**config.mk**
```make
export PLATFORM = ihp-sg13g2
export DESIGN_NAME = usb_cmd_parser
export DESIGN_NICKNAME = d
export VERILOG_FILES = /design/src/rtl/usb_cmd_parser.sv
export SDC_FILE = /design/constraint.sdc
export NUM_CORES = 1
export LEC_CHECK = 0
export BUFFER_PORTS_ARGS = -buffer_cell sg13g2_buf_2
export CORE_MARGIN = 35
export CORE_UTILIZATION = 50
export CTS_CLUSTER_DIAMETER = 200
export DETAILED_ROUTE_END_ITERATION = 7
export GPL_ROUTABILITY_DRIVEN = 0
export PLACE_DENSITY = 0.76
export SYNTH_ARGS = -nofsm -noshare
export SYNTH_HDL_FRONTEND = slang
export SYNTH_SLANG_ARGS = --single-unit
```
**constraint.sdc**
```tcl
create_clock -name usb_clk -period 1.8 [get_ports usb_clk]
set_input_delay 0.36 -clock usb_clk [delete_from_list [all_inputs] [get_ports usb_clk]]
set_output_delay 0.36 -clock usb_clk [all_outputs]
set_load 0.005 [all_outputs]
```
**src/rtl/usb_cmd_parser.sv**
```systemverilog
// usb_cmd_parser: frames 8-word commands from the FX2 EP2 read path and
// drives the demodulator setup, frequency words and reset/sleep lines.
// Optional build macro USB_CMD_CHKSUM_EN: W6 must hold the mod-2^16 sum of
// W0-W5; a mismatch discards the frame exactly like a bad tail.
module usb_cmd_parser #(
  parameter int TIMEOUT_CYC   = 255,
  parameter int RST_PULSE_CYC = 16
) (
  input  logic        usb_clk,
  input  logic        sys_rst,
  input  logic        rx_valid,
  input  logic [15:0] rx_data,
  output logic        rx_ready,
  output logic [3:0]  demod_mode,
  output logic [3:0]  pga_gain,
  output logic [7:0]  demod_chn,
  output logic [15:0] ect_freq,
  output logic [15:0] ert_freq,
  output logic [3:0]  rst_sleep,
  output logic        cmd_done,
  output logic        frm_err,
  output logic [7:0]  err_cnt
);
  localparam int GAP_W = $clog2(TIMEOUT_CYC + 1);
  localparam int PUL_W = $clog2(RST_PULSE_CYC + 1);
  localparam logic [GAP_W-1:0] GAP_LAST = GAP_W'(TIMEOUT_CYC - 1);
  localparam logic [PUL_W-1:0] PUL_LOAD = PUL_W'(RST_PULSE_CYC);
  localparam logic [7:0] HEAD_B = 8'h53;
  localparam logic [7:0] TAIL_B = 8'hcd;

  typedef enum logic [1:0] {S_IDLE, S_BODY, S_TAIL, S_EXEC} state_t;

  state_t           r_state, w_state_nxt;
  logic             r_rx_ready;
  logic [2:0]       r_idx;
  logic [GAP_W-1:0] r_gap;
  logic [PUL_W-1:0] r_pul;
  logic [7:0]       r_cmd;
  logic [15:0]      r_w1, r_w2;
  logic [3:0]       r_demod_mode, r_pga_gain, r_rst_sleep;
  logic [7:0]       r_demod_chn, r_err_cnt;
  logic [15:0]      r_ect_freq, r_ert_freq;
  logic             r_cmd_done, r_frm_err;

  logic             w_acc, w_in_frame, w_timeout, w_sum_ok;
  logic             w_err, w_done, w_rst_hit;
  logic [3:0]       w_rst_code;

  assign w_acc      = rx_valid && r_rx_ready;
  assign w_in_frame = (r_state == S_BODY) || (r_state == S_TAIL);
  // The gap counter holds the number of idle cycles already seen, so the
  // frame is dropped on the idle cycle that makes it TIMEOUT_CYC.
  assign w_timeout  = w_in_frame && !w_acc && (r_gap == GAP_LAST);

`ifdef USB_CMD_CHKSUM_EN
  logic [15:0] r_sum;
  logic        r_sum_ok;
  // Running sum of W0-W5, compared against W6 when it arrives
  always_ff @(posedge usb_clk) begin
    if (w_acc) begin
      if (r_state == S_IDLE) begin
        r_sum <= rx_data;
      end else if (r_state == S_BODY) begin
        if (r_idx == 3'd6) r_sum_ok <= (rx_data == r_sum);
        else               r_sum    <= r_sum + rx_data;
      end
    end
  end
  assign w_sum_ok = r_sum_ok;
`else
  assign w_sum_ok = 1'b1;
`endif

  // Frame state register
  always_ff @(posedge usb_clk or negedge sys_rst) begin
    if (!sys_rst) r_state <= S_IDLE;
    else          r_state <= w_state_nxt;
  end

  // Next-state decode plus the per-cycle error/done/reset-code strobes
  always_comb begin
    w_state_nxt = r_state;
    w_err       = 1'b0;
    w_done      = 1'b0;
    w_rst_hit   = 1'b0;
    w_rst_code  = 4'hf;
    case (r_state)
      S_IDLE: begin
        if (w_acc) begin
          if (rx_data[7:0] == HEAD_B) w_state_nxt = S_BODY;
          else                        w_err       = 1'b1;
        end
      end
      S_BODY: begin
        if (w_timeout) begin
          w_state_nxt = S_IDLE;
          w_err       = 1'b1;
        end else if (w_acc && (r_idx == 3'd6)) begin
          w_state_nxt = S_TAIL;
        end
      end
      S_TAIL: begin
        if (w_timeout) begin
          w_state_nxt = S_IDLE;
          w_err       = 1'b1;
        end else if (w_acc) begin
          if ((rx_data[7:0] == TAIL_B) && w_sum_ok) begin
            w_state_nxt = S_EXEC;
          end else begin
            w_state_nxt = S_IDLE;
            w_err       = 1'b1;
          end
        end
      end
      S_EXEC: begin
        w_state_nxt = S_IDLE;
        case (r_cmd)
          8'ha0, 8'h71, 8'h72: w_done = 1'b1;
          8'h35: begin w_done = 1'b1; w_rst_hit = 1'b1; w_rst_code = 4'b0011; end
          8'h36: begin w_done = 1'b1; w_rst_hit = 1'b1; w_rst_code = 4'b0111; end
          8'h37: begin w_done = 1'b1; w_rst_hit = 1'b1; w_rst_code = 4'b1011; end
          8'h11: begin w_done = 1'b1; w_rst_hit = 1'b1; w_rst_code = 4'b1100; end
          8'h12: begin w_done = 1'b1; w_rst_hit = 1'b1; w_rst_code = 4'b1101; end
          8'h13: begin w_done = 1'b1; w_rst_hit = 1'b1; w_rst_code = 4'b1110; end
          default: w_err = 1'b1;
        endcase
      end
      default: w_state_nxt = S_IDLE;
    endcase
  end

  // Handshake, word index, inter-word gap counter and status pulses
  always_ff @(posedge usb_clk or negedge sys_rst) begin
    if (!sys_rst) begin
      r_rx_ready <= 1'b0;
      r_idx      <= 3'd0;
      r_gap      <= '0;
      r_cmd_done <= 1'b0;
      r_frm_err  <= 1'b0;
      r_err_cnt  <= 8'h00;
    end else begin
      r_rx_ready <= (w_state_nxt != S_EXEC);
      r_cmd_done <= w_done;
      r_frm_err  <= w_err;
      if (w_err && (r_err_cnt != 8'hff)) r_err_cnt <= r_err_cnt + 8'h01;
      if (w_acc && (r_state == S_IDLE))      r_idx <= 3'd1;
      else if (w_acc && (r_state == S_BODY)) r_idx <= r_idx + 3'd1;
      if (w_acc || !w_in_frame || w_timeout) r_gap <= '0;
      else                                   r_gap <= r_gap + GAP_W'(1);
    end
  end

  // Frame payload latches; a new head always overwrites stale contents
  always_ff @(posedge usb_clk) begin
    if (w_acc) begin
      if (r_state == S_IDLE) r_cmd <= rx_data[15:8];
      if ((r_state == S_BODY) && (r_idx == 3'd1)) r_w1 <= rx_data;
      if ((r_state == S_BODY) && (r_idx == 3'd2)) r_w2 <= rx_data;
    end
  end

  // Command execution into the setup registers
  always_ff @(posedge usb_clk or negedge sys_rst) begin
    if (!sys_rst) begin
      r_demod_mode <= 4'h0;
      r_pga_gain   <= 4'h0;
      r_demod_chn  <= 8'h00;
      r_ect_freq   <= 16'h0000;
      r_ert_freq   <= 16'h0000;
    end else if (r_state == S_EXEC) begin
      case (r_cmd)
        8'ha0: begin
          r_demod_mode <= r_w1[3:0];
          r_pga_gain   <= r_w1[7:4];
          r_demod_chn  <= r_w1[15:8];
        end
        8'h71:   r_ect_freq <= r_w2;
        8'h72:   r_ert_freq <= r_w2;
        default: ;
      endcase
    end
  end

  // Reset/sleep hold timer; a new code restarts it, other commands leave it
  always_ff @(posedge usb_clk or negedge sys_rst) begin
    if (!sys_rst) begin
      r_rst_sleep <= 4'hf;
      r_pul       <= '0;
    end else if (w_rst_hit) begin
      r_rst_sleep <= w_rst_code;
      r_pul       <= PUL_LOAD;
    end else if (r_pul != '0) begin
      r_pul <= r_pul - PUL_W'(1);
      if (r_pul == PUL_W'(1)) r_rst_sleep <= 4'hf;
    end
  end

  assign rx_ready   = r_rx_ready;
  assign demod_mode = r_demod_mode;
  assign pga_gain   = r_pga_gain;
  assign demod_chn  = r_demod_chn;
  assign ect_freq   = r_ect_freq;
  assign ert_freq   = r_ert_freq;
  assign rst_sleep  = r_rst_sleep;
  assign cmd_done   = r_cmd_done;
  assign frm_err    = r_frm_err;
  assign err_cnt    = r_err_cnt;
endmodule

```
==> reports/metrics.yaml, run 1 <==
path_max_fanout: 5
fmax_mhz: 620
drtIter0Drc: 138
pin_count: 82
fin_tns_setup_ns: 0
cts_sinks: 121
route.metal3.wl_um: 7250
slew_headroom: 0.843
cts_buffer_depth: 3
hold_class: "primary input to register"
finalHoldViolCount: 0
post-cts-setup-buffers: 0
drv_fanout: 1
post_drt_wl_per_cell_um: 29.8
htree_levels: 5
skew_ns: 0.00556
dr_wl_metal4_um: 192
clk_pin_slew_ns: 0.04
drv_cap: 0
viasPerCell: 5.90
die_area_sq_mm: 0.0422
rsz0062_at_grt: "no"
antenna_found_initial: 0
clk_latency_ns: 0.42
tightest_slew_ns: 0.394
gr-total-overflow: 0
grt_pass1_wl_um: 25800
ant_nets: 0
cp.arrival_ns: 1.91
ys_seq_area_frac: 0.646
r2r_setup_slack_ns: 0.19
n_antenna_cell: 0
endpoint_kind: "register"
die_w_um: 205
yosysUniqueCellTypes: 33
final_common_cell: "dfrbpq_1"
syn_to_final_growth_pct: 22.3
dieHeight_um: 205
layout_common_cells: "dfrbpq_1, mux2_1, buf_2"
required_ns: 2.10
grt_util_all_layers: 0.0539
drv_slew: 0
grt_max_degree: 17
tap_cells: 0
root_buffer: "buf_4"
setup_ws_ns: 0.188
cts_tree: "built"
core_area_sq_mm: 0.0179
initial_core_util: 0.512
dr.pass1.iters: 4
final-setup-viol-count: 0
netlist_area_sq_mm: 0.00918
ir_drop_uv: 5500
path_class: "register to register"
fin_nets: 590
numPortBuffers: 81
cts_resized: 0
dp_slack_ns: 0.144
violations: "fanout limit"
dpl.hpwl_um: 13300
critPathLaunchType: "register"
cellPowerDensity_mw_per_mm2: 592
drive_above_1_share: 0.240
yosys_warnings: 1
holdBufCountCts: 0
rows: 35
leakage_nw: 488
fin_crit_sh: 0.896
ys_seq_elements: 121
dr_total_vias: 3398
drc: 0
netlist_instances: 380
status: "finished, violations left"
grt_pass1_vias: 3675
numCtsBuffers: 49
drt-metal2-wl_um: 9740
synth.avg_cell_area_sq_um: 24.1
wl_um: 17200
period_needed_ns: 1.61
## power by group
part           internal (W)  switching, W  total (W)
clock network       0.00133      0.000775    0.00210
logic              0.000216      0.000175   0.000391
registers           0.00401      0.000140    0.00415
total               0.00555       0.00109    0.00664
## layer usage
layer,share of wire,track usage
Metal5,0,0
Metal4,0.011,0
Metal3,0.42,0.0826
Metal2,0.57,0.139
## state kept, by name, indices dropped and copies added, names as in the netlist, 2 cells and up
signal,flops
demod_chn,8
demod_mode,4
ect_freq,16
err_cnt,8
ert_freq,16
pga_gain,4
r_cmd,8
r_gap,8
r_idx,3
r_pul,5
r_state,2
r_w1,16
r_w2,16
rst_sleep,4
## worst max-delay path, stage by stage, from the launching register on
cell and delay (ns):
dfrbpq_1 0.21, nand4_1 0.20, nor4_2 0.18, a22oi_1 0.12, a221oi_1 0.30, buf_1 0.19, nand3_1 0.14, mux2_1 0.17
## Yosys cell counts, drive strengths merged
master | count | area [sq um]
or3 | 1 | 12.7
dfrbpq | 121 | 5930
nand3b | 3 | 38.1
nand3 | 7 | 63.5
a221oi | 2 | 29.0
mux2 | 89 | 1610
tiehi | 1 | 7.26
a21o | 4 | 50.8
inv | 14 | 76.2
xor2 | 7 | 102
a22oi | 4 | 43.4
nand2 | 19 | 138
buf | 13 | 129
a21oi | 9 | 81.6
nor3 | 9 | 96.2
and3 | 1 | 12.7
nand2b | 11 | 105
xnor2 | 4 | 58.1
and4 | 1 | 14.5
nor2 | 20 | 145
and2 | 6 | 54.4
nor2b | 3 | 27.2
or2 | 3 | 27.2
o21ai | 11 | 99.8
nor4 | 6 | 87.1
or4 | 4 | 58.1
nand4 | 7 | 76.2
## cell families (layout without fill, tap and decap cells)
family | after synthesis | after routing | share of synthesized area
xor gates and xnor gates | 11 | 11 | 0.0174
and+or+nand+nor | 101 | 101 | 0.104
muxes | 89 | 89 | 0.176
buffers and inverters | 27 | 184 | 0.0223
other | 1 | 40 | 0.000791
DFF | 121 | 121 | 0.646
AOI/OAI and AO/OA | 30 | 30 | 0.0332
## through the flow
step | instance area (sq um) | std cells | hold slack, ns | utilization | total power (W)
global route | 11200 | 576 | 0.102 | 0.627 | 0.00687
CTS | 11200 | 576 | 0.109 | 0.627 | 0.00668
finish | 11200 | 576 | 0.126 | 0.627 | 0.00664
detailed placement | 10300 | 520 | 0.281 | 0.577 | 0.00458
floorplan | 9460 | 419 | 0.262 | - | 0.00438
global placement | 10300 | 520 | 0.280 | 0.577 | 0.00454
## path summary, 6_finish.rpt
check | start | endpoint | depth (start not counted)
setup / recovery | r_gap[1] | err_cnt[5] | 7
hold / removal | rx_valid | rx_ready | 2
setup reg to reg | r_gap[1] | err_cnt[5] | 7
hold reg to reg | r_pul[0] | r_pul[0] | 1
max in group asynchronous | sys_rst | demod_chn[3] | 3
min in group asynchronous | sys_rst | r_gap[0] | 1
## area by class of cell
class | count | area, sq um
clock buffers | 49 | 856
clock inverters | 7 | 38.1
fillers | 865 | 6680
inverters | 14 | 76.2
multi-input cells | 231 | 3040
flip-flops and latches | 121 | 5930
tie cells | 40 | 290
repair buffers | 114 | 1000
No activity file was read; power rests on OpenSTA's default activity.
==> inputs of run 2 (changes only) <==
Settings changed: PLACE_DENSITY 0.76 to 0.85.
==> run 2 against run 1 <==
Compared with the run above: the flow still finishes with violations (fanout limit); worst hold slack better by 0.0033 ns; design area is 0.18% lower; combinational power is 1% higher; clock skew is 0.0048 ns higher; utilization is 0.11 points lower; maximum frequency is 2.3% higher; setup slack better by 0.037 ns; final cell count stayed put; routed wire length is 3.2% higher; critical endpoint is now err_cnt[6]; sequential share of layout area is 0.094 points higher.
==> reports/metrics.yaml, run 2 (synthesis gave the netlist of run 1 again) <==
holdBufCountCts: 0  # unchanged
rows: 35  # unchanged
cts_resized: 0  # unchanged
required_ns: 2.10  # about the same
numPortBuffers: 81  # unchanged
n_antenna_cell: 0  # unchanged
fin_nets: 590  # unchanged
dpl.hpwl_um: 13600  # +2.3%
die_w_um: 205  # unchanged
dr_total_vias: 3467  # +2.0%
tightest_slew_ns: 0.286  # -0.109 ns
ir_drop_uv: 7110  # +29%
clk_latency_ns: 0.42  # about the same
grt_pass1_vias: 3776  # +2.7%
viasPerCell: 6.02  # +2.0%
root_buffer: "buf_4"
cts_tree: "built"
endpoint_kind: "register"
status: "finished, violations left"
utilization: 0.626  # -0.00111
finalHoldViolCount: 0  # unchanged
ant_nets: 0  # unchanged
cp.arrival_ns: 1.87  # -0.04 ns
final-setup-viol-count: 0  # unchanged
slew_headroom: 0.886  # +0.0433
violations: "fanout limit"
die_area_sq_mm: 0.0422  # unchanged
pin_count: 82  # unchanged
initial_core_util: 0.512  # unchanged
rsz0062_at_grt: "no"
hold_class: "primary input to register"
numCtsBuffers: 49  # unchanged
regArea_sq_mm: 0.00593  # unchanged
instances_no_fill: 576  # unchanged
clk_pin_slew_ns: 0.04  # about the same
critPathLaunchType: "register"
layout_common_cells: "dfrbpq_1, mux2_1, buf_2"
drive_above_1_share: 0.240  # unchanged
leakage_nw: 496  # +1.5%
path_class: "register to register"
path_max_fanout: 8  # +3
gr-total-overflow: 0  # unchanged
fmax_mhz: 635  # +2.3%
drv_slew: 0  # unchanged
post_drt_wl_per_cell_um: 30.8  # +3.2%
final_common_cell: "dfrbpq_1"
grt_pass1_wl_um: 27200  # +5.5%
skew_ns: 0.0104  # +0.00483 ns
dr.pass1.iters: 4  # unchanged
cts_buffer_depth: 3  # unchanged
fin_tns_setup_ns: 0  # unchanged
fin_crit_sh: 0.875  # -0.0205
cellPowerDensity_mw_per_mm2: 595  # +0.46%
core_area_sq_mm: 0.0179  # unchanged
cts_sinks: 121  # unchanged
hold-worst-slack_ns: 0.129  # +0.00330 ns
grt_max_degree: 17  # unchanged
wl_um: 17700  # +3.2%
antenna_found_initial: 0  # unchanged
multi_input_area_sq_mm: 0.00304  # unchanged
drtIter0Drc: 220  # +59%
drv_fanout: 1  # unchanged
grt_util_all_layers: 0.0566  # +0.00263
syn_to_final_growth_pct: 22.1
dieHeight_um: 205  # unchanged
period_needed_ns: 1.58  # -0.0369 ns
post-cts-setup-buffers: 0  # unchanged
drv_cap: 0  # unchanged
htree_levels: 5  # unchanged
drc: 0  # unchanged
placed_cells: 520  # unchanged
fillers: 841  # -2.8%
tap_cells: 0  # unchanged
-- run 2: critical path: stages (launching register included) --
cell	delay, ns
dfrbpq_1	0.22
nand4_1	0.19
nor4_2	0.23
a22oi_1	0.13
a221oi_1	0.20
buf_1	0.20
and2_1	0.14
mux2_1	0.16
-- run 2: through the flow --
step | instance area (sq um) | total power (W) | setup WS (ns)
global placement | 10300 | 0.00455 | 0.216
finish | 11200 | 0.00666 | 0.225
CTS | 11200 | 0.00669 | 0.206
detailed placement | 10300 | 0.00459 | 0.163
global route | 11200 | 0.00690 | 0.0162
floorplan | 9460 | 0.00438 | 0.388
-- run 2: area by class of cell --
cell class / count / share of cell area
multi-input cells: 231 / 0.271
inverters: 14 / 0.00680
clock inverters: 7 / 0.00340
clock buffers: 49 / 0.0764
repair buffers: 114 / 0.0874
flip-flops and latches: 121 / 0.529
tie cells: 40 / 0.0259
-- run 2: where the power goes --
part / total [W] / internal (W) / switching [W]
logic: 0.000395 / 0.000216 / 0.000178
clock network: 0.00211 / 0.00133 / 0.000787
registers: 0.00415 / 0.00401 / 0.000143
total: 0.00666 / 0.00555 / 0.00111
-- run 2: worst paths after layout --
check,start,endpoint,slack [ns],cells past startpoint
max,r_gap[1],err_cnt[6],0.22,7
min,rx_data[8],r_cmd[0],0.13,3
min in group asynchronous,sys_rst,r_state[1],0.18,1
max reg2reg,r_gap[1],err_cnt[6],0.22,7
min reg2reg,rst_sleep[3],rst_sleep[3],0.29,2
max in group asynchronous,sys_rst,ert_freq[13],1.14,3
-- run 2: layer usage --
| layer | global-route usage | share of wire | wire length [um] |
|---|---|---|---|
| Metal2 | 0.150 | 0.57 | 10100 |
| Metal3 | 0.0830 | 0.40 | 7150 |
| Metal4 | 0 | 0.024 | 431 |
| Metal5 | 0 | 0.0026 | 46 |
==> inputs of run 3 (changes only) <==
Settings changed: PLACE_DENSITY 0.85 to 0.88.
Clock period 1.8 ns to 1.4 ns, I/O delays scaled along.
==> run 3 against run 2 <==
Compared with the run above: die area is the same; first-iteration DRC count decreased by 11%; largest power group unchanged; utilization grew 2.9 points; via count is 7.8% higher; largest cell class unchanged; worst hold slack got worse by 0.087 ns; sequential share of layout area down 2.4 points; flip-flop and latch count stayed put; sequential power is 28% higher; clock skew is 0.0017 ns lower; the flow finishes with violations (fanout limit, setup timing); final cell count rose by 10%.
==> reports/metrics.yaml, run 3 (synthesis gave the netlist of run 1 again) <==
top_usage_layer: "Metal2"
critical_path.cell_chain: "nand4_1 -> nor4_2 -> a22oi_1 -> a221oi_1 -> buf_2 -> buf_4 -> nand4_1 -> a22oi_1"
rows: 35  # unchanged
r2r_start: "r_gap[1]"
tap_cells: 0  # unchanged
dieHeight_um: 205  # unchanged
endpoint_kind: "register"
critical_path.top_delay_family: "simple AND/OR/NAND/NOR gates"
required_ns: 1.69  # -0.41 ns
cts_tree: "built"
grt_pass1_wl_um: 29200  # +7.2%
final_common_cell: "dfrbpq_1"
fmax_mhz: 682  # +7.5%
drv_cap: 0  # unchanged
pin_count: 82  # unchanged
n_antenna_cell: 0  # unchanged
drtIter0Drc: 195  # -11%
violations: "fanout limit, setup timing"
endpoint: "err_cnt[3]"
grt_pass1_vias: 3914  # +3.7%
hold-worst-slack_ns: 0.0423  # -0.0868 ns
fin_total_pwr_w: 0.00866  # +30%
cts_sinks: 121  # unchanged
layout_common_cells: "dfrbpq_1, buf_2, mux2_1"
slew_headroom: 0.884  # -0.00206
dr_total_vias: 3739  # +7.8%
rr_endpoint: "err_cnt[3]"
reg2reg_depth: 8  # +1
drv_slew: 0  # unchanged
leakage_nw: 477  # -3.8%
numCtsBuffers: 49  # unchanged
drive_above_1_share: 0.254  # +0.0144
grt_max_degree: 17  # unchanged
die_area_sq_mm: 0.0422  # unchanged
core_area_sq_mm: 0.0179  # unchanged
drt-metal2-wl_um: 11400  # +13%
use_metal3: 0.0850  # +0.00204
hold_class: "primary input to register"
path_max_fanout: 4  # -4
numPortBuffers: 81  # unchanged
grt_use_metal4: 0  # unchanged
critPathLaunchType: "register"
fin_crit_sh: 1.05  # +0.172
cellPowerDensity_mw_per_mm2: 738  # +24%
dpl.hpwl_um: 14200  # +4.5%
antenna_found_initial: 0  # unchanged
skew_ns: 0.00868  # -0.00171 ns
cp.arrival_ns: 1.75  # -0.12 ns
ant_nets: 0  # unchanged
htree_levels: 5  # unchanged
ir_drop_uv: 6320  # -11%
critPathMaxStageDelay_ns: 0.21  # -0.02 ns
clk_latency_ns: 0.42  # about the same
utilization: 0.655  # +0.0295
root_buffer: "buf_4"
grt_util_all_layers: 0.0617  # +0.00517
tightest_slew_ns: 0.291  # +0.00517 ns
gr-total-overflow: 0  # unchanged
status: "finished, violations left"
period_needed_ns: 1.47  # -0.110 ns
syn_to_final_growth_pct: 27.9
path_class: "register to register"
dr_wl_metal4_um: 628  # +46%
r2r_setup_slack_ns: -0.07  # -0.29 ns
post_drt_wl_per_cell_um: 30.7  # -0.14%
drc: 0  # unchanged
viasPerCell: 5.90  # -2.0%
initial_core_util: 0.512  # unchanged
cp_slowest_cell: "nand4_1"
route.metal3.wl_um: 7460  # +4.3%
wl_um: 19500  # +9.9%
grt_use_metal2: 0.171  # +0.0207
critPathBufInv: 2  # +1
finalHoldViolCount: 0  # unchanged
fin_nets: 648  # +9.8%
drv_fanout: 1  # unchanged
crit_path_start: "r_gap[1]"
rsz0062_at_grt: "yes"
holdBufCountCts: 0  # unchanged
path_depth: 8  # +1
die_w_um: 205  # unchanged
final-setup-viol-count: 8  # +8
setup_ws_ns: -0.0653  # -0.290 ns
clk_pin_slew_ns: 0.04  # about the same
dr.pass1.iters: 4  # unchanged
cts_buffer_depth: 3  # unchanged
## run 3: how the worst min path moves through the flow
stage	slack, ns	to	start	cells past startpoint
floorplan	0.26	r_pul[0]	r_pul[0]	1
global placement	0.27	r_pul[0]	r_pul[0]	1
detailed placement	0.28	rst_sleep[1]	rst_sleep[1]	2
CTS	0.03	r_cmd[1]	rx_data[9]	3
global route	0.02	rx_ready	rx_valid	2
finish	0.04	r_cmd[1]	rx_data[9]	3
## run 3: final cells by class
class / count / area, sq um
clock buffer: 49 / 856
clock inverter: 7 / 38.1
fill: 775 / 6180
inverter: 14 / 76.2
multi-input combinational: 231 / 3040
sequential: 121 / 5930
tie: 40 / 290
timing repair buffer: 172 / 1500
## run 3: where the power goes
group	switching (W)	internal [W]
Combinational	0.000252	0.000307
Clock	0.00106	0.00171
Sequential	0.000177	0.00515
Total	0.00149	0.00717
## run 3: worst min-delay path, stage by stage
cell and delay, ns:
buf_2 0.07, nand2_1 0.04, o21ai_1 0.04
## run 3: timing repair
item / in CTS / in global routing
resized for setup: 1 / 11
pin swaps: 2 / 3
setup endpoints to repair: 13 / 83
setup buffers: 12 / 8
## run 3: metal layers
layer	share of wire	vias up
Metal1	-	1900
Metal5	0.0011	-
Metal3	0.38	109
Metal4	0.032	4
Metal2	0.58	1726
## run 3: per-stage QoR
step                      TNS (ns)  setup WS, ns  instances  area, sq um
after floorplan                  0        0.0682        419         9460
after global placement      -0.696       -0.0777        564        10700
after detailed placement     -2.34        -0.204        564        10700
after CTS                 -0.00409      -0.00409        632        11700
after global routing         -1.15        -0.154        634        11700
final                       -0.290       -0.0653        634        11700
